==> src/rtl/ultrasonido_filtro_pkg.sv <==
`default_nettype none
// ============================================================================
// Module   : ultrasonido_filtro_pkg
// Brief    : Shared constants, state encodings and helpers for the ultrasonic
//            distance filter (count -> cm conversion, averaging, near flag).
// Revision : 1.0 - initial release
// ============================================================================
package ultrasonido_filtro_pkg;

  // Width of every distance value in centimetres (0..511)
  localparam int DIST_W = 9;

  // Defaults for a 50 MHz clock and 343 m/s round-trip echo
  localparam int MAX_CM_DEF        = 450;
  localparam int CICLOS_POR_CM_DEF = 2915;

  // Sample-processing FSM encodings
  localparam logic [1:0] ST_IDLE   = 2'd0;
  localparam logic [1:0] ST_DIVIDE = 2'd1;
  localparam logic [1:0] ST_ACCUM  = 2'd2;
  localparam logic [1:0] ST_OUTPUT = 2'd3;

  typedef logic [DIST_W-1:0] dist_t;

  // Clamp a raw quotient to the saturation distance before narrowing it,
  // so quotients above 511 can never alias into a small distance.
  function automatic dist_t satura_cm(input logic [31:0] q, input logic [31:0] max_cm);
    if (q > max_cm) begin
      return max_cm[DIST_W-1:0];
    end
    return q[DIST_W-1:0];
  endfunction

endpackage
`default_nettype wire

==> src/rtl/ultrasonido_filtro_div_restaurador.sv <==
`default_nettype none
// ============================================================================
// Module   : div_restaurador
// Brief    : Sequential restoring divider, one quotient bit per cycle, MSB
//            first. start loads operands; done marks the cycle whose closing
//            edge writes the last quotient bit, so cociente is final from the
//            following cycle until the next start.
// Revision : 1.0 - initial release
// ============================================================================
module div_restaurador
  import ultrasonido_filtro_pkg::*;
#(
  parameter int W = 22
) (
  input  logic         clk,
  input  logic         reset,
  input  logic         start,
  input  logic [W-1:0] dividendo,
  input  logic [W-1:0] divisor,
  output logic         done,
  output logic [W-1:0] cociente
);

  localparam int CNT_W = $clog2(W + 1);
  localparam logic [CNT_W-1:0] C_ULTIMO = CNT_W'(W - 1);

  logic [W-1:0]     dvd_q, dvd_d;
  logic [W-1:0]     dvs_q, dvs_d;
  logic [W-1:0]     rem_q, rem_d;
  logic [W-1:0]     quo_q, quo_d;
  logic [CNT_W-1:0] cnt_q, cnt_d;
  logic             busy_q, busy_d;

  logic [W:0]       trial;
  logic [W-1:0]     diff;
  logic             ge;

  // One restoring step per cycle: shift in next dividend bit, subtract if it fits
  always_comb begin
    trial  = {rem_q, dvd_q[W-1]};
    diff   = trial[W-1:0] - dvs_q;
    ge     = (trial >= {1'b0, dvs_q});
    dvd_d  = dvd_q;
    dvs_d  = dvs_q;
    rem_d  = rem_q;
    quo_d  = quo_q;
    cnt_d  = cnt_q;
    busy_d = busy_q;
    if (start) begin
      dvd_d  = dividendo;
      dvs_d  = divisor;
      rem_d  = '0;
      quo_d  = '0;
      cnt_d  = C_ULTIMO;
      busy_d = 1'b1;
    end else if (busy_q) begin
      dvd_d = {dvd_q[W-2:0], 1'b0};
      rem_d = ge ? diff : trial[W-1:0];
      quo_d = {quo_q[W-2:0], ge};
      if (cnt_q == '0) begin
        busy_d = 1'b0;
      end else begin
        cnt_d = cnt_q - 1'b1;
      end
    end
  end

  // Divider state registers
  always_ff @(posedge clk) begin
    if (reset) begin
      dvd_q  <= '0;
      dvs_q  <= '0;
      rem_q  <= '0;
      quo_q  <= '0;
      cnt_q  <= '0;
      busy_q <= 1'b0;
    end else begin
      dvd_q  <= dvd_d;
      dvs_q  <= dvs_d;
      rem_q  <= rem_d;
      quo_q  <= quo_d;
      cnt_q  <= cnt_d;
      busy_q <= busy_d;
    end
  end

  assign done     = busy_q && (cnt_q == '0);
  assign cociente = quo_q;

endmodule
`default_nettype wire

==> src/rtl/ultrasonido_filtro.sv <==
`default_nettype none
// ============================================================================
// Module   : ultrasonido_filtro
// Brief    : Converts echo-width counts to centimetres, keeps a moving
//            average, and drives a hysteretic near flag plus a
//            persistence-qualified alert.
// Revision : 1.0 - initial release
// ============================================================================
module ultrasonido_filtro
  import ultrasonido_filtro_pkg::*;
#(
  parameter int CUENTA_W      = 22,
  parameter int CICLOS_POR_CM = CICLOS_POR_CM_DEF,
  parameter int MAX_CM        = MAX_CM_DEF,
  parameter int PROM_LOG2     = 2,
  parameter int UMBRAL_CERCA  = 20,
  parameter int UMBRAL_LEJOS  = 30,
  parameter int PERSIST_CYC   = 50000000
) (
  input  logic                clk,
  input  logic                reset,
  input  logic                muestra_valid,
  input  logic                timeout,
  input  logic [CUENTA_W-1:0] cuenta_echo,
  output logic                ocupado,
  output logic                dist_valid,
  output logic [DIST_W-1:0]   distancia_cm,
  output logic [DIST_W-1:0]   promedio_cm,
  output logic                cerca,
  output logic                alerta,
  output logic                perdida
);

  localparam int PROFUND = 2 ** PROM_LOG2;
  localparam int SUM_W   = DIST_W + PROM_LOG2;
  localparam int PERS_W  = $clog2(PERSIST_CYC + 1);

  localparam logic [DIST_W-1:0]   C_MAX_CM   = DIST_W'(MAX_CM);
  localparam logic [DIST_W-1:0]   C_CERCA    = DIST_W'(UMBRAL_CERCA);
  localparam logic [DIST_W-1:0]   C_LEJOS    = DIST_W'(UMBRAL_LEJOS);
  localparam logic [SUM_W-1:0]    C_SUM_INI  = SUM_W'(MAX_CM * PROFUND);
  localparam logic [PERS_W-1:0]   C_PERS_MAX = PERS_W'(PERSIST_CYC);
  localparam logic [CUENTA_W-1:0] C_DIVISOR  = CUENTA_W'(CICLOS_POR_CM);

  logic [1:0]           state_q, state_d;
  logic                 tmo_q, tmo_d;
  logic                 dist_valid_q, dist_valid_d;
  dist_t                distancia_q, distancia_d;
  dist_t                promedio_q, promedio_d;
  logic                 cerca_q, cerca_d;
  logic                 perdida_q, perdida_d;
  logic [PERS_W-1:0]    pers_q, pers_d;
  logic [SUM_W-1:0]     sum_q, sum_d;
  logic [PROM_LOG2-1:0] ptr_q, ptr_d;
  dist_t                buf_q [PROFUND];
  dist_t                buf_d [PROFUND];

  logic                 div_start;
  logic                 div_done;
  logic [CUENTA_W-1:0]  div_cociente;
  dist_t                dist_nueva;
  dist_t                prom_nuevo;

  div_restaurador #(
    .W (CUENTA_W)
  ) u_div (
    .clk       (clk),
    .reset     (reset),
    .start     (div_start),
    .dividendo (cuenta_echo),
    .divisor   (C_DIVISOR),
    .done      (div_done),
    .cociente  (div_cociente)
  );

  // Sample FSM, averaging buffer, hysteresis and lost-sample tracking
  always_comb begin
    state_d      = state_q;
    tmo_d        = tmo_q;
    dist_valid_d = 1'b0;
    distancia_d  = distancia_q;
    promedio_d   = promedio_q;
    cerca_d      = cerca_q;
    sum_d        = sum_q;
    ptr_d        = ptr_q;
    buf_d        = buf_q;
    div_start    = 1'b0;
    // A pulse that arrives while busy is dropped but remembered
    perdida_d    = perdida_q | ((muestra_valid | timeout) & (state_q != ST_IDLE));
    dist_nueva   = tmo_q ? C_MAX_CM : satura_cm(32'(div_cociente), 32'(MAX_CM));
    prom_nuevo   = DIST_W'(sum_q >> PROM_LOG2);

    case (state_q)
      ST_IDLE: begin
        // Timeout takes priority and bypasses the divider entirely
        if (timeout) begin
          tmo_d   = 1'b1;
          state_d = ST_ACCUM;
        end else if (muestra_valid) begin
          tmo_d     = 1'b0;
          div_start = 1'b1;
          state_d   = ST_DIVIDE;
        end
      end
      ST_DIVIDE: begin
        if (div_done) begin
          state_d = ST_ACCUM;
        end
      end
      ST_ACCUM: begin
        // Running sum swaps the oldest entry for the newest one
        distancia_d  = dist_nueva;
        sum_d        = sum_q - SUM_W'(buf_q[ptr_q]) + SUM_W'(dist_nueva);
        buf_d[ptr_q] = dist_nueva;
        ptr_d        = ptr_q + 1'b1;
        state_d      = ST_OUTPUT;
      end
      default: begin
        dist_valid_d = 1'b1;
        promedio_d   = prom_nuevo;
        if (prom_nuevo <= C_CERCA) begin
          cerca_d = 1'b1;
        end else if (prom_nuevo >= C_LEJOS) begin
          cerca_d = 1'b0;
        end
        state_d = ST_IDLE;
      end
    endcase
  end

  // Persistence counter: runs while near, saturates, clears once near drops
  always_comb begin
    pers_d = '0;
    if (cerca_q) begin
      pers_d = (pers_q == C_PERS_MAX) ? pers_q : pers_q + 1'b1;
    end
  end

  // State registers with synchronous reset to the far/idle condition
  always_ff @(posedge clk) begin
    if (reset) begin
      state_q      <= ST_IDLE;
      tmo_q        <= 1'b0;
      dist_valid_q <= 1'b0;
      distancia_q  <= C_MAX_CM;
      promedio_q   <= C_MAX_CM;
      cerca_q      <= 1'b0;
      perdida_q    <= 1'b0;
      pers_q       <= '0;
      sum_q        <= C_SUM_INI;
      ptr_q        <= '0;
      for (int i = 0; i < PROFUND; i++) begin
        buf_q[i] <= C_MAX_CM;
      end
    end else begin
      state_q      <= state_d;
      tmo_q        <= tmo_d;
      dist_valid_q <= dist_valid_d;
      distancia_q  <= distancia_d;
      promedio_q   <= promedio_d;
      cerca_q      <= cerca_d;
      perdida_q    <= perdida_d;
      pers_q       <= pers_d;
      sum_q        <= sum_d;
      ptr_q        <= ptr_d;
      buf_q        <= buf_d;
    end
  end

  assign ocupado      = (state_q != ST_IDLE);
  assign dist_valid   = dist_valid_q;
  assign distancia_cm = distancia_q;
  assign promedio_cm  = promedio_q;
  assign cerca        = cerca_q;
  // Gating with cerca makes the alert fall in the same cycle as the flag
  assign alerta       = cerca_q && (pers_q == C_PERS_MAX);
  assign perdida      = perdida_q;

endmodule
`default_nettype wire
==> config.mk <==
export PLATFORM = asap7
export DESIGN_NAME = ultrasonido_filtro
export DESIGN_NICKNAME = d
export VERILOG_FILES = /design/src/rtl/ultrasonido_filtro_pkg.sv /design/src/rtl/ultrasonido_filtro_div_restaurador.sv /design/src/rtl/ultrasonido_filtro.sv
export SDC_FILE = /design/constraint.sdc
export NUM_CORES = 1
export LEC_CHECK = 0
export ABC_CLOCK_PERIOD_IN_PS = 540
export BUFFER_PORTS_ARGS = -buffer_cell BUFx2_ASAP7_75t_R
export CORE_MARGIN = 1
export CORE_UTILIZATION = 40
export CORNER = BC
export DETAILED_ROUTE_END_ITERATION = 8
export PLACE_DENSITY_LB_ADDON = 0.2
export RECOVER_POWER = 100
export SYNTH_ARGS = -nofsm -noshare
export SYNTH_HDL_FRONTEND = slang
export SYNTH_HIERARCHICAL = 1
export SYNTH_MINIMUM_KEEP_SIZE = 0
export SYNTH_SLANG_ARGS = --single-unit
export TNS_END_PERCENT = 1
==> constraint.sdc <==
# times in ps, capacitances in fF
create_clock -name clk -period 540 [get_ports clk]
set_input_delay 108 -clock clk [delete_from_list [all_inputs] [get_ports clk]]
set_output_delay 108 -clock clk [all_outputs]
set_load 10 [all_outputs]
==> results of run 1 <==
-- worst reg2reg max path, stage delays in order (launching register included) --
cell and delay (ps):
DFFHQNx1 42, INVx1 10, OR4x1 27, OR5x1 35, OR5x1 37, BUFx2 34
OR2x2 38, FAx1 109, NAND2x1 40, AND3x1 26, AOI21x1 8, AND5x1 24
OR4x1 26, AND2x2 15
-- cells in the final DEF (no fill, tap or decap), types with 4 or more instances in the layout --
cell / count
AO221x1: 5
AOI22x1: 5
OA31x2: 5
OAI21x1: 17
AND4x1: 11
NOR2x1: 24
AO32x1: 11
AOI211x1: 11
DFFHQNx1: 193
AOI21x1: 12
AND2x2: 81
MAJx2: 17
TIEHIx1: 7
OA21x2: 24
BUFx3: 5
INVx1: 134
OR3x1: 50
TIELOx1: 15
OR4x1: 19
AO21x1: 95
AND5x1: 5
XOR2x2: 16
NAND3x1: 4
AND3x1: 39
OR5x1: 8
BUFx2: 56
OR2x2: 28
NAND2x1: 152
FAx1: 11
OA211x2: 132
BUFx10: 16
XNOR2x2: 44
-- power groups by stage --
stage,Combinational [mW],Sequential (mW),Clock [mW]
6_report,0.668,0.636,0.471
2_1_floorplan,0.635,0.641,0
3_3_place_gp,0.667,0.655,0
3_5_place_dp,0.669,0.655,0
4_1_cts,0.671,0.637,0.479
5_1_grt,0.699,0.638,0.494
-- final cells by class --
type,instances,area [um2]
fill,1946,223
multi-input combinational,850,91.1
sequential,193,56.3
inverter,134,5.86
timing repair buffer,61,4.52
tap,146,4.26
clock buffer,19,3.92
clock inverter,13,3.02
tie,22,0.962
-- path summary, 6_finish.rpt --
| check | slack (ps) | to | start |
|---|---|---|---|
| max | 64 | sum_q[9] | u_div/cociente[17] |
| min reg2reg | 36 | buf_q[1] | buf_q[1] |
| min | 36 | buf_q[1] | buf_q[1] |
| max reg2reg | 64 | sum_q[9] | u_div/cociente[17] |
-- cells by family (layout without fill, tap and decap cells) --
kind of cell / count (synthesis) / in the layout
flip-flops: 193 / 193
buffers and inverters: 214 / 227
adder cells (fa/ha/maj): 28 / 28
other: 2 / 22
XOR/XNOR: 61 / 61
AND/OR/NAND/NOR: 434 / 434
AO/OA/AOI/OAI: 327 / 327
-- sequential cells by signal, indices dropped and copies added, names as in the netlist --
name,count
dist_valid,1
u_div/rem_q,22
u_div/cociente,22
sum_q,11
state_q,2
tmo_q,1
ptr_q,2
promedio_cm,9
distancia_cm,9
buf_q,36
pers_q,26
u_div/dvs_q,22
cerca,1
u_div/dvd_q,22
u_div/cnt_q,5
u_div/busy_q,1
perdida,1
-- metrics by stage --
step | utilization, % | hold WS (ps) | area, um2 | setup slack, ps
2_1_floorplan | - | 34.3 | 160 | 90.0
3_3_place_gp | 41.5 | 35.3 | 163 | 84.3
3_5_place_dp | 41.5 | 35.3 | 163 | 81.1
4_1_cts | 43.3 | 36.0 | 170 | 78.5
5_1_grt | 43.3 | 37.1 | 170 | 45.5
6_report | 43.3 | 36.0 | 170 | 63.9
-- per-layer routing --
metal	GRT usage [%]	wire (um)	vias up
M4	1.76	133	52
M7	0	0	-
M1	-	-	4311
M5	1.72	48	0
M6	0	0	0
M3	15.5	1480	289
M2	17.3	1260	5806
==> out/metrics.yaml, run 1 <==
first_global_vias: 9904
fmax_mhz: 2100
worstMarginPinSlew_ps: 203
slowest_delay_ps: 108
port_buffers: 48
min_period_ps: 476
critPathKind: "register to register"
synthXorXnorAreaFrac_pct: 6.15
die_w_um: 22.0
clock-skew-final_ps: 5.22
p_seq_share_pct: 35.8
worst_path_max_delay_cell: "FAx1"
synth_area_um2: 159
synth_top_area_share_pct: 35.3
avgSynthCellArea_um2: 0.127
initial_utilization_pct: 40.6
status: "finished clean"
hold_path_class: "register to register"
crit_arrival_ps: 537
cp_data_required_time_ps: 601
ctsLongestPathBuffers: 2
power_leakage_nw: 114
reg2regPathDepth: 13
timing.final.crit_share_pct: 88.2
core_area_um2: 393
power_mw: 1.78
grt_pass1_wl_mm: 4.75
cts_tree: "built"
synth_compound_area_share_pct: 23.2
gp_congestion: 0.544
ys_async_sr_fraction_pct: 0
vias: 10500
power_frac_comb_pct: 37.7
routed_wl_mm: 2.92
synth.largest_area_cell: "DFFHQNx1"
drc: 0
clock-root-buffer: "BUFx4"
endpoint_kind: "register"
drtPass1Iterations: 4
yosys_warnings: 33
yosysUniqueCellTypes: 48
synth_fa_ha_area_share_pct: 2.81
nets: 1316
syn_to_final_growth_pct: 6.59
relSlewSlack_pct: 36.6
clkSinkCount: 193
slew_violations: 0
synthFlopType: "DFFHQNx1"
hold_viol_final: 0
synth_comb_area_leader: "simple AND/OR/NAND/NOR gates"
grt_overflow_total: 0
die_h_um: 22.0
critPathMaxFanout: 21
dieArea_um2: 482
wl_per_cell_um: 2.03
viasPerCell: 7.27
fin_tns_setup_ps: 0
clkPwrFrac_pct: 26.5
place_hpwl_mm: 1.98
grt_max_degree: 71
crit_chain: "INVx1 -> OR4x1 -> OR5x1 -> OR5x1 -> BUFx2 -> OR2x2 -> FAx1 -> NAND2x1 -> AND3x1 -> AOI21x1 -> AND5x1 -> OR4x1 -> AND2x2"
drt-initial-drc-count: 263
switching_power_mw: 0.613
htreeDepth: 4
yosysMostFrequentCell: "DFFHQNx1"
cts_buffers: 17
clk_pin_slew_worst_paths_ps: 16
cts_resized: 0
antenna_cells: 0
synthCells: 1259
critPathTopFamily: "simple AND/OR/NAND/NOR gates"
switching_share_pct: 34.5
ys_ff_latch: 193
antenna_left: 0
placedCellCount: 1406
synthTopCellsByCount: "DFFHQNx1 (193), NAND2x1 (152), INVx1 (134), OA211x2 (132), AO21x1 (95)"
peakVddDrop_mv: 3.84
num_rows: 73
postCtsSetupRepairBufs: 0
drive_gt1_share_pct: 35.4
cp.depth: 13
synth-simple-area-share_pct: 25.0
setup_viol: 0
holdPathStages: 1
crit_path_start_kind: "register"
cts_hold_buffers: 0
critPathBufInv: 2
pwr_density_cell_nw_per_um2: 10500
clkLatencyLatePin_ps: 67
intPower_mw: 1.16
maxCapViolations: 0
ios: 49
grt_use_total_pct: 7.49
rsz0062_at_grt: "false"
stdcell_count: 1438
synth_seq_area_share_pct: 35.3
synth_area_leaders: "DFFHQNx1 (35%), OA211x2 (9.7%), NAND2x1 (8.3%)"
Power figures use the tool's default switching activity.
==> run 2, diff against run 1 <==
CTS_BUF_LIST = BUFx16f_ASAP7_75t_R   (was unset)
==> out/metrics.yaml, run 2 (same netlist as run 1, synthesis figures left out) <==
status: "finished clean"
htreeDepth: 4  # unchanged
setup_slack_ps: 63.2  # -0.721 ps
min-delay-start: "buf_q[1]"
place_hpwl_mm: 1.98  # unchanged
cts_hold_buffers: 0  # unchanged
dieArea_um2: 482  # unchanged
endpoint_kind: "register"
mostFrequentLayoutCells: "DFFHQNx1 (193), NAND2x1 (152), INVx1 (134), OA211x2 (132), AO21x1 (95)"
peakVddDrop_mv: 4.82  # +25%
min_period_ps: 477  # +0.721 ps
placedCellCount: 1406  # unchanged
fmax_mhz: 2100  # -0.15%
first_global_vias: 9888  # -0.16%
clk_pin_slew_worst_paths_ps: 13  # -3 ps
rsz0062_at_grt: "false"
routed_wl_mm: 2.92  # about the same
holdPathStages: 1  # unchanged
port_buffers: 48  # unchanged
worstMarginPinSlew_ps: 200  # -2.91 ps
slowest_delay_ps: 108  # about the same
clock-root-buffer: "BUFx16f"
stdcell_count: 1438  # unchanged
grt_max_degree: 71  # unchanged
timing.final.crit_share_pct: 88.3  # +0.13 points
core_area_um2: 393  # unchanged
syn_to_final_growth_pct: 7.80
fillers: 1947  # +0.051%
cts_tree: "built"
critPathKind: "register to register"
vias: 10500  # +0.71%
min_delay_worst_endpoint: "buf_q[1]"
nets: 1316  # unchanged
antenna_cells: 0  # unchanged
postCtsSetupRepairBufs: 0  # unchanged
wl_per_cell_um: 2.03  # about the same
crit_path_start_kind: "register"
seqCellArea_um2: 56.3  # unchanged
maxCapViolations: 0  # unchanged
num_rows: 73  # unchanged
pre_cts_slack_ps: 81.1  # unchanged
power_mw: 1.90  # +7.1%
viasPerCell: 7.32  # +0.71%
ios: 49  # unchanged
ctsLongestPathBuffers: 2  # unchanged
rr_startpoint: "u_div/cociente[17]"
pwr_density_cell_nw_per_um2: 11100  # +5.9%
regMostFlops: "buf_q"
initial_utilization_pct: 40.6  # unchanged
grt_use_total_pct: 7.50  # about the same
clkLatencyLatePin_ps: 50  # -17 ps
antenna_left: 0  # unchanged
drtPass1Iterations: 4  # unchanged
cts_buffers: 17  # unchanged
reg2reg_setup_slack_ps: 63  # about the same
grt_pass1_wl_mm: 4.75  # about the same
critPathMaxFanout: 21  # unchanged
fin_tns_setup_ps: 0  # unchanged
worst_path_max_delay_cell: "FAx1"
multi_input_area_um2: 91.1  # about the same
drc: 0  # unchanged
cp_data_required_time_ps: 582  # -18 ps
gp_congestion: 0.544  # unchanged
largestRegisters: "buf_q x36, pers_q x26"
clock-skew-final_ps: 5.90  # +0.681 ps
die_w_um: 22.0  # unchanged
cts_resized: 0  # unchanged
relSlewSlack_pct: 37.5  # +0.91 points
largest_register_ffs: 36  # unchanged
reg2regPathDepth: 13  # unchanged
power_leakage_nw: 117  # +2.0%
crit_arrival_ps: 519  # -18 ps
hold_viol_final: 0  # unchanged
drive_gt1_share_pct: 35.4  # +0.077 points
die_h_um: 22.0  # unchanged
drt-initial-drc-count: 287  # +9.1%
setup_viol: 0  # unchanged
hold_path_class: "register to register"
crit_chain: "INVx1 -> OR4x1 -> OR5x1 -> OR5x1 -> BUFx2 -> OR2x2 -> FAx1 -> NAND2x1 -> AND3x1 -> AOI21x1 -> AND5x1 -> OR4x1 -> AND2x2"
clkSinkCount: 193  # unchanged
slew_violations: 0  # unchanged
grt_overflow_total: 0  # unchanged
final_common_cell: "DFFHQNx1"
worstReg2RegEnd: "sum_q[9]"
==> run 2: cell types whose count changed in the layout (fill, tap and decap cells not counted), sizes merged <==
| cell | previous run | this run |
|---|---|---|
| BUF | 80 | 79 |
| INV | 140 | 141 |
==> run 2: cell type report <==
cell class	instances	area share [%]
clock inverter	14	1.79
tap	146	2.48
timing repair buffer	61	2.64
inverter	134	3.41
multi-input combinational	850	53.0
sequential	193	32.8
clock buffer	18	3.36
tie	22	0.560
==> run 2: critical path: cells and delay by family, from the launching register on <==
kind / cells / cell delay (ps)
and+or+nand+nor: 9 / 260
adders and majority gates: 1 / 108
AOI/OAI and AO/OA: 1 / 8
buffers and inverters: 2 / 45
DFF: 1 / 41
==> run 2: worst max-delay path by stage <==
stage | start | end | slack, ps | cells past startpoint
floorplan | u_div/cociente[17] | sum_q[9] | 90 | 16
global placement | u_div/cociente[17] | sum_q[10] | 84 | 14
detailed placement | u_div/cociente[17] | sum_q[10] | 81 | 14
CTS | u_div/cociente[17] | sum_q[9] | 77 | 13
global route | u_div/cociente[17] | sum_q[9] | 43 | 13
finish | u_div/cociente[17] | sum_q[9] | 63 | 13
==> run 2: per-layer routing <==
metal / global-route usage [%] / routed length (um) / vias up
M1: - / - / 4310
M2: 17.5 / 1260 / 5864
M3: 15.4 / 1470 / 304
M4: 1.79 / 134 / 54
M5: 1.72 / 49 / 0
M6: 0 / 0 / 0
M7: 0 / 0 / -
==> run 2: where the power goes <==
| group | leakage, nW | switching (mW) | internal (mW) |
|---|---|---|---|
| Sequential | 30.5 | 0.0419 | 0.596 |
| Combinational | 78.8 | 0.328 | 0.341 |
| Clock | 7.24 | 0.266 | 0.328 |
| Total | 117 | 0.636 | 1.26 |
==> run 2: stage by stage <==
stage	utilization, %	instance area (um2)	hold WS (ps)
3_5_place_dp	41.5	163	35.3
5_1_grt	43.7	172	37.0
6_report	43.7	172	35.9
3_3_place_gp	41.5	163	35.3
4_1_cts	43.8	172	36.0
2_1_floorplan	-	160	34.3
==> run 3, diff against run 2 <==
BUFFER_PORTS_ARGS = unset   (was -buffer_cell BUFx2_ASAP7_75t_R)
DONT_BUFFER_PORTS = 1   (was unset)
==> out/metrics.yaml, run 3 (same netlist as run 1, synthesis figures left out) <==
cts_tree: "built"
reg2reg_setup_slack_ps: 67  # +4 ps
peakVddDrop_mv: 4.37  # -9.3%
routed_wl_mm: 2.90  # -0.48%
crit_path_start_kind: "register"
first_global_vias: 9516  # -3.8%
timing.final.crit_share_pct: 87.6  # -0.67 points
pwr_density_cell_nw_per_um2: 11300  # +2.2%
die_w_um: 22.0  # unchanged
fillers: 1913  # -1.7%
final_common_cell: "DFFHQNx1"
clk_pin_slew_worst_paths_ps: 12  # about the same
htreeDepth: 4  # unchanged
die_h_um: 22.0  # unchanged
fmax_mhz: 2110  # +0.76%
rr_startpoint: "u_div/cociente[17]"
crit_arrival_ps: 517  # -2 ps
rsz0062_at_grt: "false"
seqCellArea_um2: 56.3  # unchanged
num_rows: 73  # unchanged
critPathKind: "register to register"
reg2regPathDepth: 13  # unchanged
clkSinkCount: 193  # unchanged
initial_utilization_pct: 40.6  # unchanged
worstMarginPinSlew_ps: 224  # +24.2 ps
drtPass1Iterations: 4  # unchanged
slowest_delay_ps: 108  # about the same
mostFrequentLayoutCells: "DFFHQNx1 (193), NAND2x1 (152), INVx1 (133), OA211x2 (132), AO21x1 (95)"
design_area_um2: 167  # -2.6%
crit_start: "u_div/cociente[17]"
ctsLongestPathBuffers: 2  # unchanged
min-delay-start: "buf_q[1]"
port_buffers: 0  # -100%
cp_data_required_time_ps: 584  # +2 ps
slew_violations: 0  # unchanged
largest_register_ffs: 36  # unchanged
worstReg2RegEnd: "sum_q[9]"
drt-initial-drc-count: 213  # -26%
fin_tns_setup_ps: 0  # unchanged
hold_path_class: "register to register"
endpoint_kind: "register"
gp_congestion: 0.547  # +0.50%
wl_m2_mm: 1.26  # unchanged
grt_max_degree: 71  # unchanged
vias: 10400  # -1.5%
m3_length_mm: 1.41  # -4.1%
clock-skew-final_ps: 11.1  # +5.22 ps
viasPerCell: 7.50  # +2.4%
power_leakage_nw: 113  # -2.8%
min_period_ps: 473  # -3.59 ps
nets: 1261  # -4.2%
critPathMaxFanout: 21  # unchanged
m4_length_um: 168  # +25%
syn_to_final_growth_pct: 5.01
grt_use_total_pct: 7.40  # -0.099 points
clock-root-buffer: "BUFx16f"
drive_gt1_share_pct: 32.7  # -2.8 points
place_hpwl_mm: 1.91  # -3.3%
hold_viol_final: 0  # unchanged
status: "finished clean"
cts_resized: 0  # unchanged
multi_input_area_um2: 91.1  # unchanged
clkLatencyLatePin_ps: 54  # +4 ps
worst_path_max_delay_cell: "FAx1"
grt_pass1_wl_mm: 4.67  # -1.8%
grt_overflow_total: 0  # unchanged
antenna_left: 0  # unchanged
crit_end: "sum_q[9]"
crit_chain: "INVx1 -> OR4x1 -> OR5x1 -> OR5x1 -> BUFx2 -> OR2x2 -> FAx1 -> NAND2x1 -> AND3x1 -> AOI21x1 -> AND5x1 -> OR4x1 -> AND2x2"
dieArea_um2: 482  # unchanged
setup_viol: 0  # unchanged
relSlewSlack_pct: 29.9  # -7.6 points
cts_buffers: 17  # unchanged
antenna_cells: 0  # unchanged
cts_hold_buffers: 0  # unchanged
largestRegisters: "buf_q x36, pers_q x26"
regMostFlops: "buf_q"
drc: 0  # unchanged
wl_per_cell_um: 2.10  # +3.5%
postCtsSetupRepairBufs: 0  # unchanged
ios: 49  # unchanged
maxCapViolations: 0  # unchanged
core_area_um2: 393  # unchanged
place_area_um2: 159  # -2.5%
==> run 3: layer usage <==
layer	GRT usage, %	vias up	share of wire [%]
M5	1.67	0	2.1
M6	0	0	0
M2	17.7	5731	43
M3	14.6	381	49
M7	0	-	0
M1	-	4201	-
M4	2.08	57	5.8
==> run 3: area by class of cell <==
class	instances	area share, %
Inverter	134	3.51
Clock inverter	14	1.59
Clock buffer	18	3.45
Sequential cell	193	33.6
Tie cell	22	0.575
Multi-Input combinational cell	850	54.4
Timing Repair Buffer	6	0.287
Tap cell	146	2.54
==> run 3: power breakdown <==
part,total (mW),internal (mW),switching (mW)
Combinational,0.661,0.335,0.326
Sequential,0.637,0.596,0.0415
Clock,0.594,0.329,0.266
==> run 3: critical path: cells and delay by family (launching register included) <==
family / cells / cell delay, ps
AOI/OAI and AO/OA: 1 / 8
DFF: 1 / 40
adders and majority gates: 1 / 108
and+or+nand+nor: 9 / 260
buffers and inverters: 2 / 44
==> run 3: stage by stage <==
stage / worst slack, ps / cells / utilization [%] / hold slack [ps] / total power [mW]
2_1_floorplan: 90.0 / 1279 / - / 34.3 / 1.28
3_3_place_gp: 86.8 / 1351 / 40.5 / 35.2 / 1.31
5_1_grt: 53.8 / 1383 / 42.6 / 36.4 / 1.95
3_5_place_dp: 79.5 / 1351 / 40.5 / 35.4 / 1.31
6_report: 66.8 / 1383 / 42.6 / 35.6 / 1.89
4_1_cts: 82.0 / 1383 / 42.7 / 35.6 / 1.90
==> run 3: how the worst min path moves through the flow <==
stage | end | slack, ps | depth (start not counted)
floorplan | buf_q[8] | 34 | 1
global placement | buf_q[1] | 35 | 1
detailed placement | buf_q[7] | 35 | 1
CTS | buf_q[1] | 36 | 1
global route | buf_q[1] | 36 | 1
finish | buf_q[1] | 36 | 1
